--- src/rtl/stack_ctrl_pkg.sv ---
// ============================================================================
// Module : stack_ctrl_pkg
// Desc   : Op codes, FSM states and op-class helpers shared by the stack sequencer.
// Rev    : 1.0
// ============================================================================
`default_nettype none

package stack_ctrl_pkg;

  typedef enum logic [1:0] {
    OP_PUSH = 2'b00,
    OP_POP  = 2'b01,
    OP_CALL = 2'b10,
    OP_RET  = 2'b11
  } op_e;

  typedef enum logic [2:0] {
    ST_IDLE = 3'd0,
    ST_DEC  = 3'd1,
    ST_WR   = 3'd2,
    ST_RD   = 3'd3,
    ST_INC  = 3'd4,
    ST_PCLD = 3'd5,
    ST_DONE = 3'd6
  } state_e;

  // PUSH and CALL both pre-decrement SP and write memory.
  function automatic logic is_write_op(input op_e op);
    return (op == OP_PUSH) || (op == OP_CALL);
  endfunction

  function automatic logic loads_pc(input op_e op);
    return (op == OP_CALL) || (op == OP_RET);
  endfunction

endpackage

`default_nettype wire

--- src/rtl/stack_bounds_chk.sv ---
// ============================================================================
// Module : stack_bounds_chk
// Desc   : Combinational compare of the SP address bus against empty/limit bounds.
// Rev    : 1.0
// ============================================================================
`default_nettype none

module stack_bounds_chk
  import stack_ctrl_pkg::*;
#(
  parameter int                DATA_W      = 16,
  parameter logic [DATA_W-1:0] STACK_BASE  = 16'h0000,
  parameter logic [DATA_W-1:0] STACK_LIMIT = 16'hFF00
) (
  input  logic [DATA_W-1:0] sp_addr,
  output logic              at_base,
  output logic              at_limit
);

  assign at_base  = (sp_addr == STACK_BASE);
  assign at_limit = (sp_addr == STACK_LIMIT);

endmodule

`default_nettype wire

--- src/rtl/stack_ctrl.sv ---
// ============================================================================
// Module : stack_ctrl
// Desc   : PUSH/POP/CALL/RET sequencer for SP strobes, memory port and PC load.
//          Optional bounds checking is enabled by defining STACK_BOUNDS_CHECK_EN.
// Rev    : 1.0
// ============================================================================
`default_nettype none

module stack_ctrl
  import stack_ctrl_pkg::*;
#(
  parameter int                DATA_W      = 16,
  parameter logic [DATA_W-1:0] STACK_BASE  = 16'h0000,
  parameter logic [DATA_W-1:0] STACK_LIMIT = 16'hFF00
) (
  input  logic              clk,
  input  logic              reset,
  input  logic              op_valid,
  input  logic [1:0]        op_code,
  input  logic [DATA_W-1:0] op_data,
  input  logic [DATA_W-1:0] pc_in,
  output logic              op_ready,
  output logic              done,
  output logic              fault,
  output logic [DATA_W-1:0] pop_data,
  output logic              sp_inc,
  output logic              sp_dec,
  output logic              sp_read_abus,
  input  logic [DATA_W-1:0] sp_addr,
  output logic              mem_rd,
  output logic              mem_wr,
  output logic [DATA_W-1:0] mem_wdata,
  input  logic [DATA_W-1:0] mem_rdata,
  input  logic              mem_ack,
  output logic              pc_load,
  output logic [DATA_W-1:0] pc_load_val
);

  state_e            state;
  op_e               op_q;
  op_e               op_in;
  logic [DATA_W-1:0] wdata_q;
  logic [DATA_W-1:0] pop_q;
  logic [DATA_W-1:0] pcval_q;
  logic              fault_q;
  logic              at_base;
  logic              at_limit;

  assign op_in = op_e'(op_code);

`ifdef STACK_BOUNDS_CHECK_EN
  stack_bounds_chk #(
    .DATA_W      (DATA_W),
    .STACK_BASE  (STACK_BASE),
    .STACK_LIMIT (STACK_LIMIT)
  ) u_bounds (
    .sp_addr  (sp_addr),
    .at_base  (at_base),
    .at_limit (at_limit)
  );
`else
  logic unused_bounds;
  assign at_base       = 1'b0;
  assign at_limit      = 1'b0;
  assign unused_bounds = &{1'b0, sp_addr, STACK_BASE, STACK_LIMIT};
`endif

  always_ff @(posedge clk) begin
    if (reset) begin
      state   <= ST_IDLE;
      op_q    <= OP_PUSH;
      wdata_q <= '0;
      pop_q   <= '0;
      pcval_q <= '0;
      fault_q <= 1'b0;
    end else begin
      case (state)
        ST_IDLE: begin
          fault_q <= 1'b0;
          if (op_valid) begin
            op_q    <= op_in;
            pcval_q <= op_data;
            if (is_write_op(op_in)) begin
              wdata_q <= (op_in == OP_CALL) ? pc_in : op_data;
              state   <= ST_DEC;
            end else begin
              state   <= ST_RD;
            end
          end
        end
        ST_DEC: begin
          if (at_limit) begin
            fault_q <= 1'b1;
            state   <= ST_DONE;
          end else begin
            state   <= ST_WR;
          end
        end
        ST_WR: begin
          if (mem_ack) begin
            state <= loads_pc(op_q) ? ST_PCLD : ST_DONE;
          end
        end
        ST_RD: begin
          // An empty-stack hit takes priority; the read strobe is never raised then.
          if (at_base) begin
            fault_q <= 1'b1;
            state   <= ST_DONE;
          end else if (mem_ack) begin
            pop_q <= mem_rdata;
            if (op_q == OP_RET) begin
              pcval_q <= mem_rdata;
            end
            state <= ST_INC;
          end
        end
        ST_INC:  state <= loads_pc(op_q) ? ST_PCLD : ST_DONE;
        ST_PCLD: state <= ST_DONE;
        ST_DONE: begin
          fault_q <= 1'b0;
          state   <= ST_IDLE;
        end
        default: state <= ST_IDLE;
      endcase
    end
  end

  // Strobes decode straight from the state register.
  assign op_ready     = (state == ST_IDLE);
  assign done         = (state == ST_DONE);
  assign fault        = fault_q;
  assign sp_read_abus = (state != ST_IDLE);
  assign sp_dec       = (state == ST_DEC) && !at_limit;
  assign mem_wr       = (state == ST_WR);
  assign mem_rd       = (state == ST_RD) && !at_base;
  assign sp_inc       = (state == ST_INC);
  assign pc_load      = (state == ST_PCLD);
  assign mem_wdata    = wdata_q;
  assign pop_data     = pop_q;
  assign pc_load_val  = pcval_q;

  a_sp_excl  : assert property (@(posedge clk) disable iff (reset) !(sp_inc && sp_dec));
  a_mem_excl : assert property (@(posedge clk) disable iff (reset) !(mem_rd && mem_wr));

endmodule

`default_nettype wire

--- config.mk ---
export PLATFORM = asap7
export DESIGN_NAME = stack_ctrl
export DESIGN_NICKNAME = d
export VERILOG_FILES = /design/src/rtl/stack_ctrl_pkg.sv /design/src/rtl/stack_bounds_chk.sv /design/src/rtl/stack_ctrl.sv
export SDC_FILE = /design/constraint.sdc
export NUM_CORES = 1
export LEC_CHECK = 0
export CAP_MARGIN = 40
export CORE_MARGIN = 2.5
export CORE_UTILIZATION = 60
export CORNER = TC
export CTS_BUF_LIST = BUFx8_ASAP7_75t_R
export CTS_CLUSTER_SIZE = 25
export DETAILED_ROUTE_END_ITERATION = 16
export DONT_BUFFER_PORTS = 1
export PLACE_DENSITY = 0.83
export SETUP_SLACK_MARGIN = 10.0
export SYNTH_ARGS = -nofsm -noshare
export SYNTH_HDL_FRONTEND = slang
export SYNTH_SLANG_ARGS = --single-unit
--- constraint.sdc ---
# times in ps, capacitances in fF
create_clock -name clk -period 420 [get_ports clk]
set_input_delay 84 -clock clk [delete_from_list [all_inputs] [get_ports clk]]
set_output_delay 84 -clock clk [all_outputs]
set_load 2 [all_outputs]
==> After elaboration in Yosys (flattened, before gate mapping) <==
Cells that the tools add are included.
{ "word_totals": {"memories": 0, "mem_bits_rw": 0, "inputBits": 70, "latch_bits": 0, "rom_bits": 0, "regBits": 53, "wordCells": 40} }
{ "classes": {"order_cmp": 0, "eq_ne": 13, "div_mod_pow": 0, "reduce_logical": 11, "mul": 0, "bitwise_logic": 0, "mux": 11, "shift": 0, "add_sub_neg": 0} }
{ "op_table": {"columns": ["operator", "count"], "rows": [
  ["two-way mux 16 bit", 4],
  ["case mux 16 bit (2 select lines)", 1],
  ["case mux 3 bit (6 select lines)", 1],
  ["== test 3 bit, second input constant", 3],
  ["two-way mux 3 bit", 3],
  ["== test 2 bit, second input constant", 3],
  ["== test 3 x 2 -> 1 bit, second input constant", 2],
  ["!= test 2 bit, second input constant", 3],
  ["AND reduction 3 bit", 2],
  ["two-way mux 2 bit", 2],
  ["AND reduction 2 bit", 2],
  ["AND reduction 4 bit", 1],
  ["== test 3 x 1 -> 1 bit, second input constant", 1],
  ["logical NOT 3 bit", 1],
  ["nonzero test 3 bit", 1],
  ["logical NOT 2 bit", 1],
  ["logical OR 1 bit", 2],
  ["!= test 2 x 1 -> 1 bit, second input constant", 1],
  ["nonzero test 2 bit", 1]
]} }

==> Logic depth before layout (Yosys ltp) <==
Gate-level depths: netlist (run 1).
{ "depth": {"word_depth": 5, "depth_mapped": 6, "depth_no_buf": 4} }

==> Worst setup path after synthesis (run 1) <==
No wires, ideal clock.
{ "synth_timing": {"path_type": "reg-to-output", "start": "register state[1]", "end": "output port mem_rd", "path_buffers": 2, "t_required_ps": 336.0, "t_arrival_ps": 171.1, "slack_ps": 164.9, "path_stages_with_launch": 5, "cell_sequence": "DFFHQNx1 > INVx2 > AND3x1 > BUFx3 > BUFx3"} }
{ "synth_between": {"elab_chain_len": 1} }
{ "synth_rtl": {"columns": ["element", "line", "rtl"], "rows": [
  ["from (decl)", "stack_ctrl.sv:39", "state_e state;"],
  ["from (signal assigned)", "stack_ctrl.sv:101", "state <= loads_pc(op_q) ? ST_PCLD : ST_DONE;"],
  ["from (signal assigned)", "stack_ctrl.sv:117", "ST_INC: state <= loads_pc(op_q) ? ST_PCLD : ST_DONE;"],
  ["== test 3 x 2 -> 1 bit", "stack_ctrl.sv:135", "assign mem_rd = (state == ST_RD) && !at_base;"],
  ["to (decl)", "stack_ctrl.sv:30", "output logic mem_rd,"]
]} }
No other way between the ends.

==> Final worst setup path (run 1) <==
{ "layout_timing": {"start": "register state[0]", "end": "output port mem_rd"} }
The elaborated chain is that of the path after synthesis.

==> results.toml, run 1 <==
[outcome]
run_status = "finished clean"

[cells_and_area]
area_growth_syn_to_layout_pct = 1.36
layout.cells.most_common_list = "55 x INVx1_ASAP7_75t_R, 53 x DFFHQNx1_ASAP7_75t_R, 51 x OA211x2_ASAP7_75t_R"
layout_utilization = 0.644
nets = 385
num_antenna_cells = 0
fraction_of_layout_cells_with_a_size_suffix_above_1 = 0.279
layout_commonest_cell = "INVx1_ASAP7_75t_R"

[grt]
use_m2 = 0.133
grtUsagem4 = 0.0618
overflow = 0
vias_in_the_first_global_route = 2696
grt_start_max_net_pins = 33
use_m3 = 0.117
grt_util_all_layers = 0.0707
grt_pass1_wl_um = 1550
grt_busiest_layer = "M2"

[timing]
fin_skew_ps = 2.17
report.final.hold_viol_count = 0
setup-tns-final_ps = 0
finalCriticalPeriod_ps = 343
worst-slew-pin-transition_ps = 161
fmax_ghz = 2.91
report.final.slew_viol_count = 0
rsz0062_at_grt = "no"
fin_crit_sh = 0.818
setup_viol = 0
timing.slew.headroom = 0.498

[logic_synthesis]
synth.distinct_cells = 24
most_used_flip_flop_cell_after_synthesis = "DFFHQNx1_ASAP7_75t_R"
ys_seq_area_frac = 0.379
synth_warnings = 1
syn_area_per_cell_um2 = 0.122
async_reset_ff_frac = 0
netlist_area_um2 = 40.8
yosys_register_bits = 53
postSynthNetCount = 406
postSynthCellCount = 336

[placed_design]
dp.final_hpwl_um = 850
numPortBuffers = 0
gp_routability_congestion = 0.542

[clock_network]
clock_buffer_count_from_cts = 5
hold_buffers = 0
ctsResizeCount = 0
worst_setup_hold_path_clk_slew_ps = 18
cts_buffer_depth = 2
ctsRootBufferMaster = "BUFx8_ASAP7_75t_R"
numClockSinks = 53
buffers_inserted_during_post_cts_setup_optimization = 0
tritoncts = "built"
clock_latency_at_the_later_pin_of_the_worst_skew_pair_ps = 49
h_tree_depth = 2

[floorplanning]
rows = 29
io_pins = 127
floorplan.die.width_um = 13.2
fp.dieH_um = 13.2
die-area_um2 = 176
floorplan.core_area_um2 = 64.3
initial_utilization = 0.635

[worst_setup_path]
r2r_end = "pop_data[7]$_SDFFE_PP0P_"
rr_worst_depth = 5
critical_path.cell_chain = "INVx2 > AND3x1"
critical_path_class = "register to output pin"
critPathArrivalTime_ps = 259
r2r_setup_slack_ps = 114
cpPeakStageDelay_ps = 87
startpoint_types = "register"
endpoint_kind = "output pin"
critical_path.max_fanout = 17
worst-endpoint-required_ps = 336
reg_to_reg_start = "state[2]$_SDFFE_PP0P_"
slowest_stage = "AND3x1_ASAP7_75t_R"

[routing]
antenna_violating_nets_post_route = 0
routed_wl_um = 1090
routed-via-count = 3018
post_drt_via_cell_ratio = 8.09
wire_per_inst_um = 2.92
detail_route.first_pass.iterations = 4
number_of_remaining_drc_errors = 0
number_of_drc_markers_after_the_initial_detailed_route_iteration = 145

[hold_path]
min_path_cells = 1
holdCritPathClass = "input pin to register"
hold_crit_endpoint = "state[0]$_SDFFE_PP0P_"
holdCritStartpoint = "reset"

[power]
seq_power_share = 0.469
power_switching_mw = 0.120
ir_drop_v = 0.00238
clock_power_share = 0.239
total_leakage_power_nw = 34.3
power.density_nw_per_um2 = 9670
internal_power_mw = 0.279
p_comb_frac = 0.292
power.switching_fraction = 0.301

[run]
cap_violations = 0
-- cells in the mapped netlist (2+ instances only) --
cell type / n / share of area
BUFx3_ASAP7_75t_R: 8 / 0.017
OR4x1_ASAP7_75t_R: 19 / 0.048
DFFHQNx1_ASAP7_75t_R: 53 / 0.38
BUFx6f_ASAP7_75t_R: 2 / 0.0071
AND3x1_ASAP7_75t_R: 23 / 0.049
AO21x1_ASAP7_75t_R: 34 / 0.073
NAND2x1_ASAP7_75t_R: 20 / 0.043
BUFx2_ASAP7_75t_R: 23 / 0.041
OA21x2_ASAP7_75t_R: 18 / 0.045
AO221x1_ASAP7_75t_R: 16 / 0.057
INVx2_ASAP7_75t_R: 3 / 0.0043
INVx1_ASAP7_75t_R: 54 / 0.058
OA211x2_ASAP7_75t_R: 51 / 0.15
NOR2x1_ASAP7_75t_R: 2 / 0.0043
-- worst max path at each step --
stage	from	end	depth (start not counted)	slack [ps]
after floorplan	state[1]$_SDFFE_PP0P_	mem_rd	4	165
after global placement	state[0]$_SDFFE_PP0P_	pc_load_val[6]$_SDFFE_PP0P_	4	117
after detailed placement	state[0]$_SDFFE_PP0P_	pc_load_val[9]$_SDFFE_PP0P_	4	116
after CTS	state[0]$_SDFFE_PP0P_	mem_rd	2	78
after global routing	state[0]$_SDFFE_PP0P_	mem_rd	2	66
final	state[0]$_SDFFE_PP0P_	mem_rd	2	77
-- power by group through the flow --
stage,Sequential (mW),Combinational (mW),Clock [mW]
after global placement,0.193,0.116,0
after CTS,0.188,0.118,0.0958
after global routing,0.188,0.123,0.100
after detailed placement,0.193,0.118,0
after floorplan,0.191,0.117,0
final,0.188,0.117,0.0955
-- logic make-up (layout without fill, tap and decap cells) --
group,Yosys count,in the layout,synth area share
buf+inv,90,69,0.128
simple gates,71,71,0.166
flops,53,53,0.379
compound gates,121,121,0.326
other cells,1,1,0.00107
-- critical path, delay by kind of cell (launching register included) --
kind          cells  cell delay (ps)
flops             1               85
simple gates      1               87
buf+inv           1               34
-- flip-flops by register name, indices dropped and copies added (netlist names) --
signal	flops
pc_load_val	16
pop_data	16
op_q	2
state	3
mem_wdata	16
-- metrics by stage --
step | cell area (um^2) | std cells | total power [mW] | hold WS (ps) | worst slack, ps
after floorplan | 40.8 | 336 | 0.307 | 77.3 | 165
after global placement | 40.3 | 366 | 0.309 | 78.7 | 117
after detailed placement | 40.3 | 366 | 0.311 | 80.1 | 116
after CTS | 41.4 | 373 | 0.401 | 28.6 | 77.9
after global routing | 41.4 | 373 | 0.412 | 27.5 | 66.4
final | 41.4 | 373 | 0.400 | 29.0 | 76.5
-- cell type report --
cell class | instances | area, um^2
tie | 1 | 0.0437
inverter | 57 | 2.54
tap | 58 | 1.69
timing repair buffer | 5 | 0.437
clock buffer | 6 | 1.05
fill | 349 | 22.9
clock inverter | 1 | 0.0437
multi-input combinational | 192 | 20.1
sequential | 53 | 15.5
-- layer usage --
metal / vias up / routed length [um]
M4: 70 / 220
M3: 279 / 436
M5: 0 / 106
M6: 0 / 0
M1: 1147 / -
M2: 1522 / 326
M7: - / 0
(Power assumes the default switching activity.)
==> run 2: changes to the inputs <==
==> constraint.sdc (replaced) <==
# times in ps, capacitances in fF
create_clock -name clk -period 350 [get_ports clk]
set_input_delay 70 -clock clk [delete_from_list [all_inputs] [get_ports clk]]
set_output_delay 70 -clock clk [all_outputs]
set_load 2 [all_outputs]
==> run 2 against run 1 <==
Sequential cell count unchanged; sequential share of layout area shrank 0.39 points; global-route usage up 0.12 points.
==> results.toml, run 2 (synthesis results as in run 1) <==
[timing]
fmax_ghz = 3.18
timing.slew.headroom = 0.602
setup_viol = 0
finalCriticalPeriod_ps = 315
finalWorstSetupSlack_ps = 35.3
report.final.hold_viol_count = 0
worst-slew-pin-transition_ps = 127
report.final.slew_viol_count = 0
fin_skew_ps = 3.22
rsz0062_at_grt = "no"
fin_crit_sh = 0.899
setup-tns-final_ps = 0

[worst_setup_path]
worst-endpoint-required_ps = 389
critical_path.max_fanout = 22
r2r_end = "pc_load_val[8]$_SDFFE_PP0P_"
startpoint_types = "register"
r2r_setup_slack_ps = 35
reg_to_reg_start = "state[0]$_SDFFE_PP0P_"
endpoint_kind = "register"
critical_path_class = "register to register"
critPathArrivalTime_ps = 354
rr_worst_depth = 4

[grt]
overflow = 0
grt_start_max_net_pins = 33
vias_in_the_first_global_route = 2737
grt_util_all_layers = 0.0719
grt_pass1_wl_um = 1600

[clock_network]
buffers_inserted_during_post_cts_setup_optimization = 0
clock_latency_at_the_later_pin_of_the_worst_skew_pair_ps = 50
clock_buffer_count_from_cts = 5
ctsResizeCount = 0
h_tree_depth = 2
hold_buffers = 0
cts_buffer_depth = 2
tritoncts = "built"
ctsRootBufferMaster = "BUFx8_ASAP7_75t_R"
numClockSinks = 53
worst_setup_hold_path_clk_slew_ps = 20

[cells_and_area]
layout.cells.most_common_list = "54 x INVx1_ASAP7_75t_R, 53 x DFFHQNx1_ASAP7_75t_R, 51 x OA211x2_ASAP7_75t_R"
area_growth_syn_to_layout_pct = 2.43
num_antenna_cells = 0
sequential_cell_area_um2 = 15.5
fraction_of_layout_cells_with_a_size_suffix_above_1 = 0.292
n_fill_cell = 334
area_occupied_by_multi_input_gates_um2 = 20.1
nets = 387
layout_commonest_cell = "INVx1_ASAP7_75t_R"

[routing]
number_of_drc_markers_after_the_initial_detailed_route_iteration = 212
route.m3.wl_um = 446
post_drt_via_cell_ratio = 8.27
detail_route.first_pass.iterations = 4
drt-m2-wl_um = 323
routed_wl_um = 1100
wire_per_inst_um = 2.94
number_of_remaining_drc_errors = 0
m4WireLength_um = 231
routed-via-count = 3110
antenna_violating_nets_post_route = 0

[floorplanning]
die-area_um2 = 176
io_pins = 127
floorplan.die.width_um = 13.2
fp.dieH_um = 13.2
rows = 29
initial_utilization = 0.635
floorplan.core_area_um2 = 64.3

[placed_design]
numPortBuffers = 0
dp.final_hpwl_um = 859
gp_routability_congestion = 0.540
minimum_setup_slack_after_placement_ps = 40.6

[power]
ir_drop_v = 0.00390
total_leakage_power_nw = 35.0
power.density_nw_per_um2 = 11800

[hold_path]
holdCritStartpoint = "reset"
min_path_cells = 1
hold_crit_endpoint = "state[0]$_SDFFE_PP0P_"
holdCritPathClass = "input pin to register"

[run]
cap_violations = 0

[outcome]
run_status = "finished clean"
## run 2: cell types whose count changed in the layout (fill, tap and decap cells not counted), sizes merged
cell | previous run | this run
BUF | 11 | 14
## run 2: final cells by class
type / instances / area share
Multi-Input combinational cell: 192 / 0.482
Sequential cell: 53 / 0.370
Inverter: 57 / 0.0607
Tap cell: 58 / 0.0404
Clock buffer: 7 / 0.0293
Timing Repair Buffer: 7 / 0.0160
Clock inverter: 1 / 0.00139
Tie cell: 1 / 0.00105
## run 2: worst max-delay path by stage
| stage | slack (ps) | start | cells after the start | end |
|---|---|---|---|---|
| 2_1_floorplan | 109 | state[1]$_SDFFE_PP0P_ | 4 | mem_rd |
| 3_3_place_gp | 44 | state[0]$_SDFFE_PP0P_ | 4 | pc_load_val[8]$_SDFFE_PP0P_ |
| 3_5_place_dp | 41 | state[0]$_SDFFE_PP0P_ | 4 | pc_load_val[4]$_SDFFE_PP0P_ |
| 4_1_cts | 20 | state[0]$_SDFFE_PP0P_ | 2 | mem_rd |
| 5_1_grt | 31 | state[0]$_SDFFE_PP0P_ | 4 | pc_load_val[4]$_SDFFE_PP0P_ |
| 6_report | 35 | state[0]$_SDFFE_PP0P_ | 4 | pc_load_val[8]$_SDFFE_PP0P_ |
## run 2: report_power, final
part | total (mW) | leakage (nW) | internal, mW | switching (mW)
logic | 0.142 | 21.5 | 0.0639 | 0.0785
registers | 0.224 | 11.8 | 0.213 | 0.0114
clock network | 0.126 | 1.72 | 0.0687 | 0.0578
## run 2: worst max-delay path, stage by stage, from the launching register on
cell                  delay [ps]
DFFHQNx1_ASAP7_75t_R          89
AND3x4_ASAP7_75t_R            59
AND2x4_ASAP7_75t_R            40
AOI21x1_ASAP7_75t_R           60
OA211x2_ASAP7_75t_R           48
## run 2: metal layers
| metal | global-route usage | up-vias | part of all wire |
|---|---|---|---|
| M1 | - | 1152 | - |
| M2 | 0.140 | 1537 | 0.29 |
| M3 | 0.119 | 343 | 0.40 |
| M4 | 0.0611 | 76 | 0.21 |
| M5 | 0.0381 | 2 | 0.091 |
| M6 | 0 | 0 | 0 |
| M7 | 0 | - | 0 |
## run 2: through the flow
step / hold slack, ps / utilization / instances / total power, mW / instance area [um^2]
5_1_grt: 14.4 / 0.651 / 376 / 0.507 / 41.8
6_report: 13.6 / 0.651 / 376 / 0.493 / 41.8
2_1_floorplan: 67.4 / - / 336 / 0.369 / 40.8
4_1_cts: 14.6 / 0.650 / 376 / 0.495 / 41.8
3_3_place_gp: 68.5 / 0.630 / 368 / 0.372 / 40.5
3_5_place_dp: 68.6 / 0.630 / 368 / 0.374 / 40.5
==> run 3: changes to the inputs <==
--- a/config.mk
+++ b/config.mk
@@ -6,14 +6,16 @@
 export NUM_CORES = 1
 export LEC_CHECK = 0
 export CAP_MARGIN = 40
+export CELL_PAD_IN_SITES_DETAIL_PLACEMENT = 0
+export CELL_PAD_IN_SITES_GLOBAL_PLACEMENT = 1
 export CORE_MARGIN = 2.5
-export CORE_UTILIZATION = 60
+export CORE_UTILIZATION = 48
 export CORNER = TC
 export CTS_BUF_LIST = BUFx8_ASAP7_75t_R
 export CTS_CLUSTER_SIZE = 25
 export DETAILED_ROUTE_END_ITERATION = 16
 export DONT_BUFFER_PORTS = 1
-export PLACE_DENSITY = 0.83
+export PLACE_DENSITY = 0.88
 export SETUP_SLACK_MARGIN = 10.0
 export SYNTH_ARGS = -nofsm -noshare
 export SYNTH_HDL_FRONTEND = slang
==> run 3 against run 2 <==
Worst setup slack better by 1.5 ps; count of clock-buffer cells in the layout is 1 lower; largest power group unchanged; largest cell class unchanged; critical path type unchanged; critical endpoint is now pc_load_val[6]$_SDFFE_PP0P_; global-route usage is 0.73 points lower; critical path depth stayed put.
==> results.toml, run 3 (synthesis results as in run 1) <==
[timing]
fmax_ghz = 3.19
finalCriticalPeriod_ps = 313
finalHoldWorstSlack_ps = 13.3
timing.slew.headroom = 0.618
setup_viol = 0
worst-slew-pin-transition_ps = 122
rsz0062_at_grt = "no"
fin_skew_ps = 2.55
report.final.slew_viol_count = 0
report.final.hold_viol_count = 0
setup-tns-final_ps = 0
fin_crit_sh = 0.895

[clock_network]
clock_latency_at_the_later_pin_of_the_worst_skew_pair_ps = 49
cts_buffer_depth = 2
buffers_inserted_during_post_cts_setup_optimization = 0
h_tree_depth = 2
hold_buffers = 0
ctsRootBufferMaster = "BUFx8_ASAP7_75t_R"
worst_setup_hold_path_clk_slew_ps = 19
clock_buffer_count_from_cts = 5
tritoncts = "built"
numClockSinks = 53
ctsResizeCount = 0

[worst_setup_path]
critPathArrivalTime_ps = 350
startpoint_types = "register"
rr_worst_depth = 4
reg_to_reg_start = "state[0]$_SDFFE_PP0P_"
critical_path.max_fanout = 22
critical_path_class = "register to register"
timing.critical_path.to = "pc_load_val[6]$_SDFFE_PP0P_"
r2r_end = "pc_load_val[6]$_SDFFE_PP0P_"
worstSetupStartpoint = "state[0]$_SDFFE_PP0P_"
worst-endpoint-required_ps = 387
r2r_setup_slack_ps = 37
endpoint_kind = "register"

[grt]
grt_util_all_layers = 0.0646
grt_start_max_net_pins = 33
vias_in_the_first_global_route = 2625
overflow = 0
grt_pass1_wl_um = 1580

[outcome]
run_status = "finished clean"

[run]
cap_violations = 0

[floorplanning]
floorplan.die.width_um = 14.2
initial_utilization = 0.499
io_pins = 127
die-area_um2 = 202
floorplan.core_area_um2 = 81.8
fp.dieH_um = 14.2
rows = 33

[power]
ir_drop_v = 0.00382
power.density_nw_per_um2 = 11500
total_leakage_power_nw = 34.6

[placed_design]
numPortBuffers = 0
dp.final_hpwl_um = 877
gp_routability_congestion = 0.557
placedCellCount = 376

[hold_path]
holdCritPathClass = "input pin to register"

[routing]
antenna_violating_nets_post_route = 0
routed-via-count = 3015
routed_wl_um = 1130
number_of_drc_markers_after_the_initial_detailed_route_iteration = 88
post_drt_via_cell_ratio = 7.87
number_of_remaining_drc_errors = 0
detail_route.first_pass.iterations = 4
wire_per_inst_um = 2.94

[cells_and_area]
nets = 387
layout.cells.most_common_list = "55 x INVx1_ASAP7_75t_R, 53 x DFFHQNx1_ASAP7_75t_R, 51 x OA211x2_ASAP7_75t_R"
num_antenna_cells = 0
layout_commonest_cell = "INVx1_ASAP7_75t_R"
area_growth_syn_to_layout_pct = 2.39
fraction_of_layout_cells_with_a_size_suffix_above_1 = 0.287
finish.cell_count_without_fillers = 383
==> run 3: changes by cell type in the layout (fill, tap and decap cells not counted), sizes merged <==
cell,delta
BUF,-1
==> run 3: report_power, final <==
part | switching (mW) | total [mW] | internal [mW] | leakage [nW]
logic | 0.0775 | 0.141 | 0.0638 | 21.3
registers | 0.0117 | 0.225 | 0.213 | 11.8
clock network | 0.0565 | 0.116 | 0.0591 | 1.46
total | 0.146 | 0.482 | 0.336 | 34.6
==> run 3: how the worst min path moves through the flow <==
stage / start / to / cells past startpoint / slack [ps]
detailed placement: reset / state[0]$_SDFFE_PP0P_ / 1 / 68
global placement: reset / state[0]$_SDFFE_PP0P_ / 1 / 68
CTS: reset / state[0]$_SDFFE_PP0P_ / 1 / 14
global route: reset / state[0]$_SDFFE_PP0P_ / 1 / 13
finish: reset / state[0]$_SDFFE_PP0P_ / 1 / 13
floorplan: reset / state[0]$_SDFFE_PP0P_ / 1 / 67
==> run 3: layout make-up <==
class / instances / area (um^2)
inverters: 57 / 2.54
fillers: 429 / 40.0
multi-input cells: 192 / 20.1
repair buffers: 7 / 0.612
clock inverters: 1 / 0.0437
flip-flops and latches: 53 / 15.5
well taps: 66 / 1.92
clock buffers: 6 / 1.05
tie cells: 1 / 0.0437
==> run 3: critical path, cell delays in order (launching register included) <==
cell	delay, ps
DFFHQNx1_ASAP7_75t_R	88
AND3x4_ASAP7_75t_R	59
AND2x4_ASAP7_75t_R	41
AOI21x1_ASAP7_75t_R	59
OA211x2_ASAP7_75t_R	47
==> run 3: per-layer routing <==
layer	up-vias	track usage	wire length, um
M1	1151	-	-
M2	1548	0.121	354
M3	249	0.111	454
M4	67	0.0517	205
M5	0	0.0377	113
M6	0	0	0
M7	-	0	0
==> run 3: metrics by stage <==
| step | worst slack, ps | cell area, um^2 | utilization | power, mW |
|---|---|---|---|---|
| final | 36.8 | 41.8 | 0.511 | 0.482 |
| after global routing | 27.5 | 41.8 | 0.511 | 0.496 |
| after CTS | 17.8 | 41.8 | 0.511 | 0.484 |
| after detailed placement | 38.7 | 40.7 | 0.498 | 0.374 |
| after global placement | 38.0 | 40.7 | 0.498 | 0.373 |
| after floorplan | 109 | 40.8 | - | 0.369 |
